[src/rtl/packet_decoder.sv]
// packet_decoder: rebuilds a packet word from the generator's byte stream.
// ASCII-hex framing (BINARY=0): PACKET_SIZE/4 hex chars followed by CR; LF is ignored.
// Raw binary framing (BINARY=1): PACKET_SIZE/8 bytes, no terminator.
// Optional macro PACKET_DECODER_FIELDS_EN adds registered header/footer field outputs.
// PACKET_SIZE must be a multiple of 8 and at least 128.
module packet_decoder #(
    parameter int unsigned PACKET_SIZE = 192,
    parameter bit          BINARY      = 1'b0
) (
    input  logic                            clk,
    input  logic                            reset,
    input  logic                            enable,
    input  logic [7:0]                      rx_byte,
    input  logic                            rx_valid,
    output logic [PACKET_SIZE-1:0]          packet,
    output logic                            packet_valid,
    output logic                            frame_error,
    output logic [1:0]                      error_code,
    output logic [$clog2(PACKET_SIZE/4):0]  nibble_count
`ifdef PACKET_DECODER_FIELDS_EN
    ,
    output logic [7:0]                      resolution,
    output logic [23:0]                     num_inputs,
    output logic [4:0]                      lag_auto,
    output logic [4:0]                      lag_cross,
    output logic [7:0]                      flags,
    output logic [15:0]                     tick,
    output logic [63:0]                     timestamp
`endif
);

    localparam int unsigned PW      = PACKET_SIZE;
    localparam int unsigned NIBBLES = PACKET_SIZE / 4;
    localparam int unsigned CW      = $clog2(NIBBLES) + 1;
    localparam int unsigned STEP    = BINARY ? 2 : 1;

    localparam logic [7:0] CHAR_CR = 8'h0D;
    localparam logic [7:0] CHAR_LF = 8'h0A;

    localparam logic [1:0] ERR_BAD_CHAR = 2'd1;
    localparam logic [1:0] ERR_SHORT    = 2'd2;
    localparam logic [1:0] ERR_LONG     = 2'd3;

    typedef enum logic [2:0] {
        IDLE,
        RECV,
        WAIT_EOL,
        DONE,
        DISCARD
    } state_t;

    state_t          state, state_nxt;
    logic [PW-1:0]   shreg, shreg_nxt;
    logic [PW-1:0]   packet_nxt;
    logic            packet_valid_nxt;
    logic            frame_error_nxt;
    logic [1:0]      error_code_nxt;
    logic [CW-1:0]   count_nxt;
    logic [CW-1:0]   count_inc;
    logic [4:0]      hex;
    logic            is_cr;
    logic            is_lf;

    // Returns {valid, nibble} for an ASCII hex character.
    function automatic logic [4:0] hex_decode(input logic [7:0] c);
        logic [4:0] r;
        r = 5'd0;
        if (c >= 8'h30 && c <= 8'h39) begin
            r = {1'b1, c[3:0]};
        end else if ((c >= 8'h41 && c <= 8'h46) || (c >= 8'h61 && c <= 8'h66)) begin
            r = {1'b1, 4'(c[3:0] + 4'd9)};
        end
        return r;
    endfunction

    // Character classification and saturating nibble counter increment.
    always_comb begin
        hex       = hex_decode(rx_byte);
        is_cr     = (rx_byte == CHAR_CR);
        is_lf     = (rx_byte == CHAR_LF);
        count_inc = nibble_count + CW'(STEP);
        if (count_inc >= CW'(NIBBLES)) begin
            count_inc = CW'(NIBBLES);
        end
    end

    // Next-state and next-output logic for the framing FSM.
    always_comb begin
        state_nxt        = state;
        shreg_nxt        = shreg;
        packet_nxt       = packet;
        packet_valid_nxt = 1'b0;
        frame_error_nxt  = 1'b0;
        error_code_nxt   = error_code;
        count_nxt        = nibble_count;

        if (!enable) begin
            state_nxt = IDLE;
            count_nxt = '0;
        end else begin
            case (state)
                // DONE consumes no byte, so it behaves exactly like IDLE for input.
                IDLE, DONE: begin
                    state_nxt = IDLE;
                    if (rx_valid) begin
                        if (BINARY) begin
                            shreg_nxt = PW'(rx_byte);
                            count_nxt = CW'(2);
                            state_nxt = RECV;
                        end else if (hex[4]) begin
                            shreg_nxt = PW'(hex[3:0]);
                            count_nxt = CW'(1);
                            state_nxt = RECV;
                        end
                    end
                end

                RECV: begin
                    if (rx_valid) begin
                        if (BINARY) begin
                            shreg_nxt = {shreg[PW-9:0], rx_byte};
                            count_nxt = count_inc;
                            if (count_inc == CW'(NIBBLES)) begin
                                packet_nxt       = shreg_nxt;
                                packet_valid_nxt = 1'b1;
                                count_nxt        = '0;
                                state_nxt        = DONE;
                            end
                        end else if (is_lf) begin
                            state_nxt = RECV;
                        end else if (hex[4]) begin
                            shreg_nxt = {shreg[PW-5:0], hex[3:0]};
                            count_nxt = count_inc;
                            if (count_inc == CW'(NIBBLES)) begin
                                state_nxt = WAIT_EOL;
                            end
                        end else if (is_cr) begin
                            frame_error_nxt = 1'b1;
                            error_code_nxt  = ERR_SHORT;
                            count_nxt       = '0;
                            state_nxt       = IDLE;
                        end else begin
                            frame_error_nxt = 1'b1;
                            error_code_nxt  = ERR_BAD_CHAR;
                            count_nxt       = '0;
                            state_nxt       = DISCARD;
                        end
                    end
                end

                WAIT_EOL: begin
                    if (rx_valid && !is_lf) begin
                        if (is_cr) begin
                            packet_nxt       = shreg;
                            packet_valid_nxt = 1'b1;
                            count_nxt        = '0;
                            state_nxt        = DONE;
                        end else begin
                            frame_error_nxt = 1'b1;
                            error_code_nxt  = hex[4] ? ERR_LONG : ERR_BAD_CHAR;
                            count_nxt       = '0;
                            state_nxt       = DISCARD;
                        end
                    end
                end

                DISCARD: begin
                    if (rx_valid && is_cr) begin
                        state_nxt = IDLE;
                    end
                end

                default: begin
                    state_nxt = IDLE;
                    count_nxt = '0;
                end
            endcase
        end
    end

    // State and output registers.
    always_ff @(posedge clk or posedge reset) begin
        if (reset) begin
            state        <= IDLE;
            shreg        <= '0;
            packet       <= '0;
            packet_valid <= 1'b0;
            frame_error  <= 1'b0;
            error_code   <= 2'd0;
            nibble_count <= '0;
        end else begin
            state        <= state_nxt;
            shreg        <= shreg_nxt;
            packet       <= packet_nxt;
            packet_valid <= packet_valid_nxt;
            frame_error  <= frame_error_nxt;
            error_code   <= error_code_nxt;
            nibble_count <= count_nxt;
        end
    end

`ifdef PACKET_DECODER_FIELDS_EN
    // Header/footer fields, captured on the same edge as packet.
    always_ff @(posedge clk or posedge reset) begin
        if (reset) begin
            resolution <= 8'd0;
            num_inputs <= 24'd0;
            lag_auto   <= 5'd0;
            lag_cross  <= 5'd0;
            flags      <= 8'd0;
            tick       <= 16'd0;
            timestamp  <= 64'd0;
        end else if (packet_valid_nxt) begin
            resolution <= packet_nxt[PW-1 -: 8];
            num_inputs <= packet_nxt[PW-9 -: 24] + 24'd1;
            lag_auto   <= 5'(packet_nxt[PW-33 -: 4]) + 5'd1;
            lag_cross  <= 5'(packet_nxt[PW-37 -: 4]) + 5'd1;
            flags      <= packet_nxt[PW-41 -: 8];
            tick       <= packet_nxt[PW-49 -: 16];
            timestamp  <= packet_nxt[63:0];
        end
    end
`endif

endmodule

[config.mk]
export PLATFORM = asap7
export DESIGN_NAME = packet_decoder
export DESIGN_NICKNAME = d
export VERILOG_FILES = /design/src/rtl/packet_decoder.sv
export SDC_FILE = /design/constraint.sdc
export NUM_CORES = 1
export LEC_CHECK = 0
export ABC_CLOCK_PERIOD_IN_PS = 1450
export BUFFER_PORTS_ARGS = -buffer_cell BUFx4_ASAP7_75t_R
export CORE_UTILIZATION = 45
export CORNER = TC
export CTS_CLUSTER_DIAMETER = 30
export DETAILED_ROUTE_END_ITERATION = 12
export PLACE_DENSITY = 0.66
export SYNTH_ARGS = -nofsm -noshare
export SYNTH_HDL_FRONTEND = slang
export SYNTH_SLANG_ARGS = --single-unit
[constraint.sdc]
# times in ps, capacitances in fF
create_clock -name clk -period 1450 [get_ports clk]
set_input_delay 72.5 -clock clk [delete_from_list [all_inputs] [get_ports clk]]
set_output_delay 72.5 -clock clk [all_outputs]
set_load 1 [all_outputs]
Yosys cells after proc, flatten, opt, wreduce, memory -nomap -nowiden
Cells that the tools add are included.
Word-level totals
  memory bits (writable): 0
  flip-flop bits (word level): 398
  bits in read-only memories: 0
  word-level logic and storage cells: 103
  latch bits: 0
  bits of input ports: 12
  memories: 0
Operators by class
  divide/modulo/power cells: 0
  mux-type cells: 48
  shift operators: 0
  order comparisons: 7
  equal/unequal tests: 23
  bitwise gates (word level): 0
  add/subtract/negate cells: 2
  reduce and logical (&&, ||, !) cells: 16
  multipliers: 0
Operator list (number)
  two-way mux 192 bit: 5
  one-hot mux 192 bit (2 select lines): 1
  two-way mux 7 bit: 8
  one-hot mux 7 bit (4 select lines): 1
  two-way mux 3 bit: 9
  != test 2 bit (second input constant): 9
  != test 3 bit (second input constant): 6
  equality test 8 x 4 -> 1 bit (second input constant): 2
  greater-or-equal comparator 8 x 7 -> 1 bit (second input constant): 2
  <= comparator 8 x 7 -> 1 bit (second input constant): 2
  two-way mux 2 bit: 7
  AND reduction 7 bit: 2
  two-way mux 1 bit: 12
  one-hot mux 3 bit (4 select lines): 1
  two-way mux 5 bit: 2
  greater-or-equal comparator 8 x 6 -> 1 bit (second input constant): 1
  <= comparator 8 x 6 -> 1 bit (second input constant): 1
  AND reduction 4 bit: 2
  adder 7 x 1 -> 7 bit (second input constant): 1
  equality test 7 x 6 -> 1 bit (second input constant): 1
  greater-or-equal comparator 7 x 6 -> 1 bit (second input constant): 1
  equality test 3 x 2 -> 1 bit (second input constant): 2
  AND reduction 6 bit: 1
  logical AND 1 bit: 5
  11 further kinds: 12

Depth between registers and ports, before layout
Gate-level depths: netlist of the first run.
  depth after elaboration: 10
  gate-level depth with buffers: 10
  gate-level depth less buffers: 6

Worst setup path after synthesis of the first run
Ideal clock, no wire load.
  path kind: input-to-reg
  start: input port rx_byte[1]
  end: register shreg[4]
  library setup time: 26.9 ps
  stages on the path: 10
  arrival time: 334.0 ps
  required time: 1423.1 ps
  path slack: 1089.1 ps
  cells stage by stage: BUFx6f > OA21x2 > OR4x1 > BUFx3 > OA21x2 > OR5x1 > BUFx6f > BUFx6f > BUFx6f > OAI22x1
Between the ends
  cells in the longest elaborated chain, start to end: 7
  elaborated cells between the ends (all ways): 17
  classes of those cells: 6 x order compare; 4 x eq/ne; 2 x mux; 5 x reduce/logical
RTL lines
  start, declared: RTL line 13  | input logic [7:0] rx_byte,
  greater-or-equal comparator 8 x 7 -> 1 bit or <= comparator 8 x 7 -> 1 bit (tied branches): RTL line 70  | end else if ((c >= 8'h41 && c <= 8'h46) || (c >= 8'h61 && c <= 8'h66)) begin
  logical AND 1 bit: RTL line 70
  logical OR 1 bit: RTL line 70
  two-way mux 5 bit: RTL line 70
  two-way mux 5 bit: RTL line 68  | if (c >= 8'h30 && c <= 8'h39) begin
  != test 2 bit (no line)
  AND reduction 7 bit (no line) (*)
  end signal, assigned: RTL line 193  | shreg <= shreg_nxt;
  end, declared: RTL line 53  | logic [PW-1:0] shreg, shreg_nxt;
Mark *: on every way between the ends. The rest lies on a longest branch, timed or not.
A chain may end at the register's enable or synchronous reset.

Final worst setup path of the first run
  start: register state[1]
  end: register packet[110]
Between the ends
  cells in the longest elaborated chain, start to end: 2
RTL lines
  start, declared: RTL line 52  | state_t state, state_nxt;
  start signal, assigned: RTL line 192  | state <= state_nxt;
  equality test 3 x 2 -> 1 bit: RTL line 101  | case (state)
  AND reduction 4 bit (no line)
  end signal, assigned: RTL line 194  | packet <= packet_nxt;
  end, declared: RTL line 15  | output logic [PACKET_SIZE-1:0] packet,
No other way between the ends.

==> results list, run 1 <==
- The run finished with clean final reports.
* Shortest clock period the worst path allows after layout: 552 ps
- Layout overhead on the synthesized area: 18.5%
- Cell chosen for the clock root: BUFx8
- Synth async-reset ratio: 100%
* Number of top-level pins: between 200 and 250
* Overall die area: 625 um^2
* Final Net Count: 1,771
- The number of clock buffers added by TritonCTS is 21.
- Data arrival time at the worst-slack endpoint: about 610 ps
* Input/output buffers: 213
- The tightest min-delay check is of the in2async type.
- Post-CTS timing repair inserted 0 buffers for setup.
- Once the floorplan was initialized, standard cells occupied 45.8% of the core.
- The total count of max-transition violations in the final report came to 0.
* Maximum VDD drop: 0.00121 V
* Total of endpoints with negative setup slack in the final report: 0
- Dividing the detail-routed via count by the number of cells gives 7.40.
- The number of antenna diodes in the final layout is 0.
- Standard-cell row count: 84
- For this block, the initial DRC count from the detailed router was around 460.
- Each instance of the synthesized netlist takes up on average 0.197 um^2.
- Clock Skews: approximately 10 ps
* Minimum hold slack: 11.0 ps
* Netlist Area Pre-Place: ~240 um^2
- The synthesized netlist contains 33 unique library cells.
- Maximum achievable frequency: 1.81 GHz
* Count of non-filler cells in the finished layout: 1,939
* Share of synthesized area occupied by flip-flops and latches: 63.2%
- Measured along the y axis, the die boundary spans 25.0 um.
- The first global-routing pass estimated approximately 7200 um of wire.
* Final Hold Violating Endpoints: 0
- Buffers inserted to repair hold after CTS numbered 0.
- The worst register-to-register path ends at packet[110].
- Yosys synthesis warning count: 1
- After synthesis, the cell types taking the most area are DFFASRHQNx1 63%, AOI22x1 12%, OAI22x1 12%, INVx1 4.0%, BUFx12f 1.2%.
- In this run the deepest clock path goes through 3 buffers.
* Highest net fanout along the worst path: 72
- Measured against its own limit, the worst slew margin works out to 8.58%.
- In the global route stage, overall resource usage came out at 8.71%.
* Average detailed-routed wire length per instance: 2.35 um
- Highest-count cells in the layout ignoring fill and taps: 397 x DFFASRHQNx1, 397 x TIEHIx1, 216 x INVx1
* Leak Pwr: between 200 and 250 nW
- The finished cells cover 282 um^2.
* Total congestion overflow after global routing: 0
* Setup repair after global routing missed its margin: false
- Synthesis handed over a netlist of 1,206 instances.
- Actual transition at the worst max-transition pin: 293 ps
- The post-route netlist has ~17% of its cells at a drive strength greater than 1.
* Largest net degree at the start of global routing: between 100 and 150
- Top-area cell type share of the netlist area: 63.2%
- ANT nets after route: 0
* Setup tns final: 0 ps
* Placeable Area: 521 um^2
- Synthesis-stage register bit count: 397
- For the worst setup path, the data required time is 1511 ps.
- Startpoint types: flip-flop
* Biggest area consumer among synthesized cells: DFFASRHQNx1
- CTS saw between 300 and 400 sinks.
- Post-CTS clock slew at the launch and capture registers of the worst setup and hold paths: 17 ps
- After detailed routing, the total wire length is approximately 4600 um.
* Cts repair resizes: 0
- The later pin in the worst-skew pair is clocked with a latency of 94 ps.
- Tracing the worst setup path back leads to its startpoint at state[1].
- In the routed design, unresolved DRC markers number 0.
* Via count: 14.4k
- In the synthesized netlist the dominant register cell turns out to be DFFASRHQNx1.
- The via count of the first global-routing pass was 13.0k.
* Power per cell area: 3170 nW/um^2
* Tcrit/Tclk final: 38.1%
- After detailed placement, the design holds a cell count of 1,903.
- The HPWL after detailed placement is 2900 um.
* Total of max-cap violations: 0
* H-tree lvl count: 1
- From left edge to right edge, the die measures 25.0 um.
- The critical path is of the reg2reg type.
- The worst setup path is captured at a flip-flop.
- Number of optimization iterations in the first detailed-route pass: 4
- The startpoint identified for the worst register-to-register timing path is state[1].
- Slack of the worst reg-to-reg path: approximately 900 ps
- Post-place instance area: ~270 um^2
* TritonCTS clock tree: done
- The congestion estimate from routability-driven global placement came to roughly 0.54.
* FF-to-FF path depth: 8
## cells in the mapped netlist (8+ instances only)
library cell,count
NAND2x1,9
OAI22x1,188
AND2x2,10
OR4x1,8
INVx1,217
BUFx2,38
AO21x1,13
OR3x1,12
DFFASRHQNx1,397
BUFx3,22
BUFx12f,11
BUFx4f,18
AOI22x1,196
AND3x1,10
## layout make-up
| class | instances | area, um^2 |
|---|---|---|
| sequential | 397 | 150 |
| tap | 168 | 4.90 |
| inverter | 217 | 9.54 |
| timing repair buffer | 228 | 24.0 |
| tie | 398 | 17.4 |
| clock buffer | 30 | 7.79 |
| multi-input combinational | 496 | 67.7 |
| fill | 2565 | 238 |
| clock inverter | 5 | 0.539 |
## state kept, by name, summed over array words and instances (netlist names)
name / flops
error_code: 2
frame_error: 1
nibble_count: 6
packet: 192
packet_valid: 1
shreg: 192
state: 3
## per-stage QoR
step,setup WS (ps),total power [W],util [%]
after floorplan,272,0.000655,-
after global placement,915,0.000676,52.6
after detailed placement,904,0.000679,52.6
after CTS,942,0.000899,54.2
after global routing,891,0.000922,54.2
final,898,0.000895,54.2
## critical path, stage by stage (launching register included)
cell         delay [ps]
DFFASRHQNx1          79
INVx1                31
AND3x1               45
AND4x1               37
NAND2x1              12
BUFx10               40
BUFx24               54
BUFx3               105
AOI22x1              36
## power breakdown
| part | leakage [nW] | internal (W) | switching [W] |
|---|---|---|---|
| Sequential | 74.9 | 0.000421 | 0.000128 |
| Combinational | 134 | 0.0000631 | 0.0000601 |
| Clock | 12.7 | 0.000114 | 0.000109 |
| Total | 222 | 0.000598 | 0.000297 |
## worst max-delay path by stage
stage	end	depth (start not counted)
4_1_cts	shreg[83]	7
6_report	packet[110]	8
3_5_place_dp	shreg[85]	8
2_1_floorplan	error_code[0]	1
5_1_grt	packet[110]	8
3_3_place_gp	shreg[97]	8
## layer usage
metal | GRT usage (%) | vias to the layer above | routed length (um)
M7 | 0 | - | 0
M6 | 0 | 0 | 0
M5 | 1.56 | 0 | 122
M4 | 1.90 | 135 | 410
M3 | 17.0 | 845 | 2250
M2 | 22.5 | 8465 | 1780
M1 | - | 4912 | -
## cell families (layout without fill, tap and decap cells)
kind of cell	Yosys count	in the layout	share of synthesized area (%)
AOI/OAI and AO/OA	424	424	25.5
xor gates and xnor gates	3	3	0.202
buffers and inverters	311	480	8.36
DFF	397	397	63.2
other	2	398	0.0367
and+or+nand+nor	69	69	2.74
Power figures use the tool's default switching activity.
==> run 2: changes to the inputs <==
ABC_AREA = 1   (was not set)
ABC_CLOCK_PERIOD_IN_PS = 490   (was 1450)
PLACE_DENSITY = 0.68   (was 0.66)
clock period = 490 ps   (was 1450 ps; I/O delays follow)
==> run 2 against run 1 <==
First-iteration DRC count shrank 4.1%. Register-to-register slack lost 860 ps. Fmax grew 23%. Largest cell class unchanged. Largest power group is now clock. Sequential power shrank 4.2%.
==> results list, run 2 <==
* Number of optimization iterations in the first detailed-route pass: 4 (unchanged)
* Run status: completed (unchanged)
- The total length of routed wires is 5040 um (was 4550 um).
* Overall die area: 731 um^2 (was 625 um^2)
* Power per cell area: 3850 nW/um^2 (was 3170 nW/um^2)
- The setup-violating endpoint count in the final report was 0 (unchanged).
- The fmax is 2.23 GHz (was 1.81 GHz).
- Initial core utilization: 45.4% (was 45.8%)
- The cell taking the most area after synthesis was DFFASRHQNx1 (unchanged).
* Number of library cell types mapped by synthesis: 26 (was 33)
- The number of H-tree branching levels is 1 (unchanged).
- Clock insertion delay at the later pin of the skew report: 94 ps (about the same)
- The critical setup path kind was reg2reg (unchanged).
- Setup repair after global routing missed its margin: false (unchanged).
* FF-to-FF path depth: 7 (was 8)
* Placeable Area: 621 um^2 (was 521 um^2)
- The number of warnings printed during yosys synthesis came to 1 (unchanged).
* Total congestion overflow after global routing: 0 (unchanged)
- The element type at the critical path end is a flip-flop (unchanged).
- Global-route wire length before repair: 8220 um (was 7230 um)
- The CTS tree was done (unchanged).
* Critical R2R Launch: state[1] (unchanged)
- The maximum number of pins on one net before global-route repair came to 174 (was 141).
* Detail-routed via count per cell: 6.20 (was 7.40)
- The path with the worst hold slack has its endpoint at error_code[1].
- Average detailed-routed wire length per instance: 1.81 um (was 2.35 um)
- The top cell type's share of synthesized area is 53.4% (was 63.2%).
- The root buffer cell is BUFx8 (unchanged).
* Standard-cell row count: 92 (was 84)
* Actual transition at the worst max-transition pin: 205 ps (was 293 ps)
* Startpoint types: flip-flop (unchanged)
- Max Slew Vio Count: 0 (unchanged)
- The area share of xor/xnor cells in the synthesized design was 0.341% (was 0.202%).
- The top-level port count came to 215 (unchanged).
* Leading post-synthesis cells by cell area: DFFASRHQNx1 53%, NAND2x1 13%, OAI21x1 8.6%, NOR2x1 6.6%, INVx1 6.4% (was DFFASRHQNx1 63%, AOI22x1 12%, OAI22x1 12%, INVx1 4.0%, BUFx12f 1.2%)
- The count of routing violations after the opening detailed-route iteration is 443 (was 462).
- Type of the tightest min-delay check: in2reg (was in2async)
- The half-perimeter wire length after detailed placement was 3490 um (was 2900 um).
* Final Wtd Congestion: 0.565 (was 0.541)
- Vias in the first global route: 16.4k (was 13.0k)
* Dominant cell by count in the synthesized netlist: INVx1 (was DFFASRHQNx1)
- The endpoint of the worst register-to-register path is packet[132] (was packet[110]).
- Basic-gate share of the synthesized area counting and, or, nand and nor cells: 20.8% (was 2.74%)
- Min-Delay Path Depth: 6
- WP data required: 562 ps (was 1511 ps)
- The net count reported at finish was 2,600 (was 1,771).
* Shortest clock period the worst path allows after layout: 448 ps (was 552 ps)
- Commonest cells in the synthesized netlist: 413 x INVx1, 411 x NAND2x1, 397 x DFFASRHQNx1 (was 397 x DFFASRHQNx1, 217 x INVx1, 196 x AOI22x1)
- The data arrival time of the critical path came to 520 ps (was 613 ps).
- The flop and latch count out of synthesis came to 397 (unchanged).
- The overall fraction of global-route tracks in use came to 8.33% (was 8.71%).
- Slack of the worst reg-to-reg path: 42 ps (was 898 ps)
- Adder and majority gate portion of the synthesized area: 0% (unchanged)
- The worst voltage drop across the vdd grid was 0.00225 V (was 0.00121 V).
- The leakage power is 255 nW (was 222 nW).
* Relative slew slack: 36.1% (was 8.58%)
* Chip Height: 27.0 um (was 25.0 um)
- The count of input and output buffers is 213 (unchanged).
- The clock buffer count from CTS was 23 (was 21).
* Post-route DRC: 0 (unchanged)
- Top flop regs: packet: 192 flops, shreg: 192 flops, nibble_count: 6 flops (unchanged).
* Synth async-reset ratio: 100% (unchanged)
- The combinational family with the most area after synthesis is simple AND/OR/NAND/NOR gates (was compound AO/OA/AOI/OAI gates).
- Number of buffers inserted by post-CTS setup repair: 0 (unchanged)
- The setup clock skew after layout was 10.2 ps (was 10.3 ps).
- The post-synthesis instance area is 282 um^2 (was 238 um^2).
- Clock Sink Count: 397 (unchanged)
- The fraction of the mapped netlist area in compound gates is 15.4% (was 25.5%).
- The horizontal die dimension came to 27.0 um (was 25.0 um).
- The share of the clock period used by the worst path was 91.5% (was 38.1%).
- Synth Instances: 2,009 (was 1,206)
* Fraction of layout cells with a size suffix above 1: 12.9% (was 16.7%)
- Syn avg cell area: 0.140 um^2 (was 0.197 um^2)
* Post-CTS clock slew at the launch and capture registers of the worst setup and hold paths: 16 ps (was 17 ps)
- The total count of hold-check failures in the final report came to 0 (unchanged).
* Final Core Density: 53.4% (was 54.2%)
- The detailed-route via count is 17.3k (was 14.4k).
- The count of max-cap constraint violations is 0 (unchanged).
- Highest-count cells in the layout ignoring fill and taps: 411 x INVx1, 411 x NAND2x1, 397 x DFFASRHQNx1, 397 x TIEHIx1, 214 x NOR2x1 (was 397 x DFFASRHQNx1, 397 x TIEHIx1, 216 x INVx1)
- Layout overhead on the synthesized area: 17.6% (was 18.5%)
- The worst hold path begins at rx_valid.
- Setup tns final: 0 ps (unchanged)
- The most used flip-flop cell after synthesis is DFFASRHQNx1 (unchanged).
- ANT nets after route: 0 (unchanged)
* Bufs on Longest Clock Path: 3 (unchanged)
- Share of synthesized area occupied by flip-flops and latches: 53.4% (was 63.2%)
- The largest driver fanout on the critical path was 71 (was 72).
* Number of antenna diodes: 0 (unchanged)
## run 2: changes by cell type after synthesis, moves of 10 or more
cell and change:
AO21x1 +183, OAI22x1 -188, AOI21x1 +12, NOR2x1 +209, BUFx3 +11, NAND2x1 +402
INVx1 +196, BUFx12f -10, BUFx2 +14, OAI21x1 +203, OR3x1 -10, AOI22x1 -196
## run 2: stage by stage
step	total power (W)	worst slack [ps]	area (um^2)	hold slack [ps]	cells
after floorplan	0.000609	107	299	55.8	2405
after global placement	0.000620	90.2	321	62.4	2726
after detailed placement	0.000620	89.1	321	63.5	2726
after CTS	0.00129	85.3	331	3.23	2785
after global routing	0.00132	43.8	332	6.52	2787
final	0.00128	41.8	332	9.50	2787
## run 2: cell type report
type	count	area, um^2
inverter	415	18.4
timing repair buffer	271	28.6
clock buffer	28	7.41
sequential	397	150
tie	398	17.4
multi-input combinational	1082	103
fill	3283	289
clock inverter	12	1.20
tap	184	5.37
## run 2: cell families after synthesis
group	after synthesis
AND/OR/NAND/NOR	655
flip-flops	397
buffers and inverters	528
other	2
AO/OA/AOI/OAI	421
XOR/XNOR	6
## run 2: what timing repair did
| item | CTS | global route |
|---|---|---|
| resized for setup | 0 | 0 |
| endpoints found under the hold margin | 184 | 1 |
| hold buffers | 19 | 1 |
## run 2: power by group
part | internal, W | switching (W) | leakage (nW)
registers | 0.000523 | 0.00000324 | 55.7
logic | 0.0000165 | 0.0000675 | 186
clock network | 0.000326 | 0.000341 | 12.6
total | 0.000866 | 0.000412 | 255
## run 2: layer usage
layer	GRT usage [%]	vias to the layer above	wire length, um
M7	0	-	0
M6	0	0	0
M5	1.46	0	121
M4	2.13	147	391
M3	17.0	720	2500
M2	20.3	9697	2030
M1	-	6709	-
## run 2: worst max path at each step
stage	cells past startpoint	end	from	slack, ps
after floorplan	1	error_code[0]	reset	107
after global placement	7	packet[113]	state[1]	90
after detailed placement	9	shreg[149]	state[0]	89
after CTS	7	packet[105]	state[1]	85
after global routing	7	packet[132]	state[1]	44
final	7	packet[132]	state[1]	42
## run 2: worst max-delay path, cell delays in order, from the launching register on
cell and delay (ps):
DFFASRHQNx1 78, INVx1 36, AND3x1 59, AND3x1 42
NAND2x2 39, BUFx10 50, NOR2x1 31, AO21x1 23
==> run 3: changes to the inputs <==
CTS_BUF_LIST = BUFx8_ASAP7_75t_R   (was not set)
==> run 3 against run 2 <==
Non-clock buffer count shrank 7. Clock power up 16%. Largest power group unchanged. First-iteration DRC count increased by 4.5%. Critical path depth stayed put. Clock-buffer cell count increased by 34. Worst hold slack worse by 0.85 ps. Register-to-register slack about the same. Clock skew fell by 4.7 ps. Power rose by 8.5%.
==> results list, run 3 (synthesis results as in run 2) <==
- Cell chosen for the clock root: BUFx8 (unchanged)
- ANT nets after route: 0 (unchanged)
- Run status: completed (unchanged).
* Setup tns final: 0 ps (unchanged)
- The fmax is 2.23 GHz (about the same).
- The half-perimeter wire length after detailed placement is 3490 um (unchanged).
* Crit Path Category: reg2reg (unchanged)
- The total count of hold-check failures in the final report was 0 (unchanged).
- Number of top-level pins: 215 (unchanged)
- The total count of max-transition violations in the final report came to 0 (unchanged).
* Data arrival time at the worst-slack endpoint: 514 ps (was 520 ps)
- Most common cell after layout, fill and taps aside: INVx1
- The M2 wire length came to 2030 um (about the same).
* Global-route wire length before repair: 8290 um (was 8220 um)
- Startpoint types: flip-flop (unchanged)
- The largest driver fanout on the critical path came to 71 (unchanged).
- Largest delay share family, worst path: simple AND/OR/NAND/NOR gates (unchanged)
- The number of vias per cell is 6.17 (was 6.20).
* Actual transition at the worst max-transition pin: 208 ps (was 205 ps)
- The floorplan row count was 92 (unchanged).
- Slack of the worst reg-to-reg path: 42 ps (about the same)
- The cell count of the worst reg-to-reg path was 7 (unchanged).
- The number of setup buffers added after CTS came to 0 (unchanged).
* M3 layer wire length in the routed design: 2480 um (was 2500 um)
* Post-CTS clock slew at the launch and capture registers of the worst setup and hold paths: 15 ps (was 16 ps)
- Power per cell area: 4140 nW/um^2 (was 3850 nW/um^2)
* Nature of the critical path endpoint: flip-flop (unchanged)
- Final instance area: 335 um^2 (was 332 um^2)
- The leakage power came to 257 nW (was 255 nW).
- Bufs on Longest Clock Path: 3 (unchanged)
- Final Net Count: 2,619 (was 2,600)
- Final Core Density: 53.9% (was 53.4%)
- The setup clock skew after layout came to 5.42 ps (was 10.2 ps).
- Die outline width: 27.0 um (unchanged)
- The clock buffer count from CTS was 49 (was 23).
* FF-to-FF End: packet[132] (unchanged)
* Type of the tightest min-delay check: in2reg (unchanged)
- Setup repair after global routing missed its margin: false (unchanged).
- The M4 routed wirelength came to 434 um (was 391 um).
- The weighted congestion reported at the end of routability-driven placement came to 0.565 (unchanged).
* Cell repeated most along the worst path: AND3x1 (unchanged)
- The total number of clock tree sinks is 397 (unchanged).
* Total of max-cap violations: 0 (unchanged)
- Overall die area: 731 um^2 (unchanged)
* Initial core utilization: 45.4% (unchanged)
- Min-Delay Path Depth: 5 (was 6)
- The vertical die dimension came to 27.0 um (unchanged).
* TritonCTS clock tree: done (unchanged)
* Tcrit/Tclk final: 91.5% (about the same)
* Post-place instance area: 321 um^2 (unchanged)
* Critical path depth: 7 (unchanged)
- Fraction of layout cells with a size suffix above 1: 13.5% (was 12.9%)
- Final WL: 5100 um (was 5040 um)
- Layout overhead on the synthesized area: 18.6% (was 17.6%)
- Number of optimization iterations in the first detailed-route pass: 3 (was 4)
- The detailed-route via count was 17.4k (was 17.3k).
* Maximum VDD drop: 0.00212 V (was 0.00225 V)
- Highest-count cells in the layout ignoring fill and taps: 426 x INVx1, 411 x NAND2x1, 397 x DFFASRHQNx1, 397 x TIEHIx1, 214 x NOR2x1 (was 411 x INVx1, 411 x NAND2x1, 397 x DFFASRHQNx1, 397 x TIEHIx1, 214 x NOR2x1)
* Largest stage delay, worst path: 78 ps (about the same)
- Critical path capture point: packet[132] (unchanged)
- Largest net degree at the start of global routing: 175 (was 174)
* Total buffers and inverters traversed by the critical path: 2 (unchanged)
- Slowest cell on crit path: DFFASRHQNx1 (unchanged)
- The via count of the first global-routing pass came to 16.5k (was 16.4k).
* Placeable Area: 621 um^2 (unchanged)
- Number of fill cells: 3,307 (was 3,283)
- DRC marker count from the first detailed-route iteration: 463 (was 443)
* WP data required: 556 ps (was 562 ps)
* Clock insertion delay at the later pin of the skew report: 87 ps (was 94 ps)
* Input/output buffers: 213 (unchanged)
* Top flop regs: packet: 192 flops, shreg: 192 flops, nibble_count: 6 flops (unchanged)
- The total global routing overflow was 0 (unchanged).
* Worst setup startpoint: state[1] (unchanged)
- The routed wire length per instance was 1.80 um (was 1.81 um).
- H-tree lvl count: 2 (was 1)
- Global router's overall resource usage: 8.47% (was 8.33%)
* Relative slew slack: 34.9% (was 36.1%)
- The clock period minus final worst setup slack is 448 ps (about the same).
- The setup-violating endpoint count in the final report is 0 (unchanged).
- Number of antenna diodes: 0 (unchanged)
- Cell-by-cell listing of the critical path: INVx1 -> AND3x1 -> AND3x1 -> NAND2x2 -> BUFx10 -> NOR2x1 -> AO21x1 (unchanged).
* Post-route DRC: 0 (unchanged)
* Critical R2R Launch: state[1] (unchanged)
## run 3: final cells by class
| cell class | count | area [um^2] | share of cell area (%) |
|---|---|---|---|
| Clock buffer | 62 | 10.8 | 3.24 |
| Clock inverter | 22 | 1.08 | 0.322 |
| Inverter | 415 | 18.4 | 5.49 |
| Multi-Input combinational cell | 1082 | 103 | 30.8 |
| Sequential cell | 397 | 150 | 45.0 |
| Tap cell | 184 | 5.37 | 1.60 |
| Tie cell | 398 | 17.4 | 5.20 |
| Timing Repair Buffer | 264 | 28.1 | 8.40 |
## run 3: tightest hold or removal path, cell delays in order
cell	delay, ps
BUFx4	24
INVx1	13
XOR2x2	28
NOR2x1	11
AOI21x1	8
## run 3: metal layers
| layer | vias to the layer above | GRT usage [%] | share of wire [%] |
|---|---|---|---|
| M6 | 0 | 0 | 0 |
| M2 | 9730 | 20.3 | 40 |
| M1 | 6765 | - | - |
| M4 | 189 | 2.85 | 8.5 |
| M3 | 742 | 16.8 | 49 |
| M7 | - | 0 | 0 |
| M5 | 0 | 1.77 | 2.9 |
## run 3: worst min-delay path by stage
| stage | start | end |
|---|---|---|
| after global placement | enable | nibble_count[0] |
| final | rx_byte[3] | shreg[3] |
| after CTS | rx_byte[3] | shreg[3] |
| after global routing | rx_byte[3] | shreg[3] |
| after floorplan | rx_byte[0] | shreg[2] |
| after detailed placement | enable | nibble_count[0] |
## run 3: power by group
group | switching (W) | internal [W] | leakage, nW
combinational | 0.0000674 | 0.0000158 | 186
sequential | 0.00000323 | 0.000524 | 55.7
clock | 0.000341 | 0.000435 | 15.6
total | 0.000411 | 0.000975 | 257
## run 3: stage by stage
stage | std cells | power, W | hold WS, ps | setup WS, ps
finish | 2824 | 0.00139 | 8.64 | 41.8
global route | 2824 | 0.00144 | 3.69 | 47.5
CTS | 2822 | 0.00140 | 2.58 | 87.4
detailed placement | 2726 | 0.000620 | 63.5 | 89.1
global placement | 2726 | 0.000620 | 62.4 | 90.2
floorplan | 2405 | 0.000609 | 55.8 | 107
## run 3: repair_timing
action,in CTS,in global routing
hold buffers,12,1
endpoints found under the setup margin,0,0
gates resized for setup,0,0
endpoints found under the hold margin,178,2
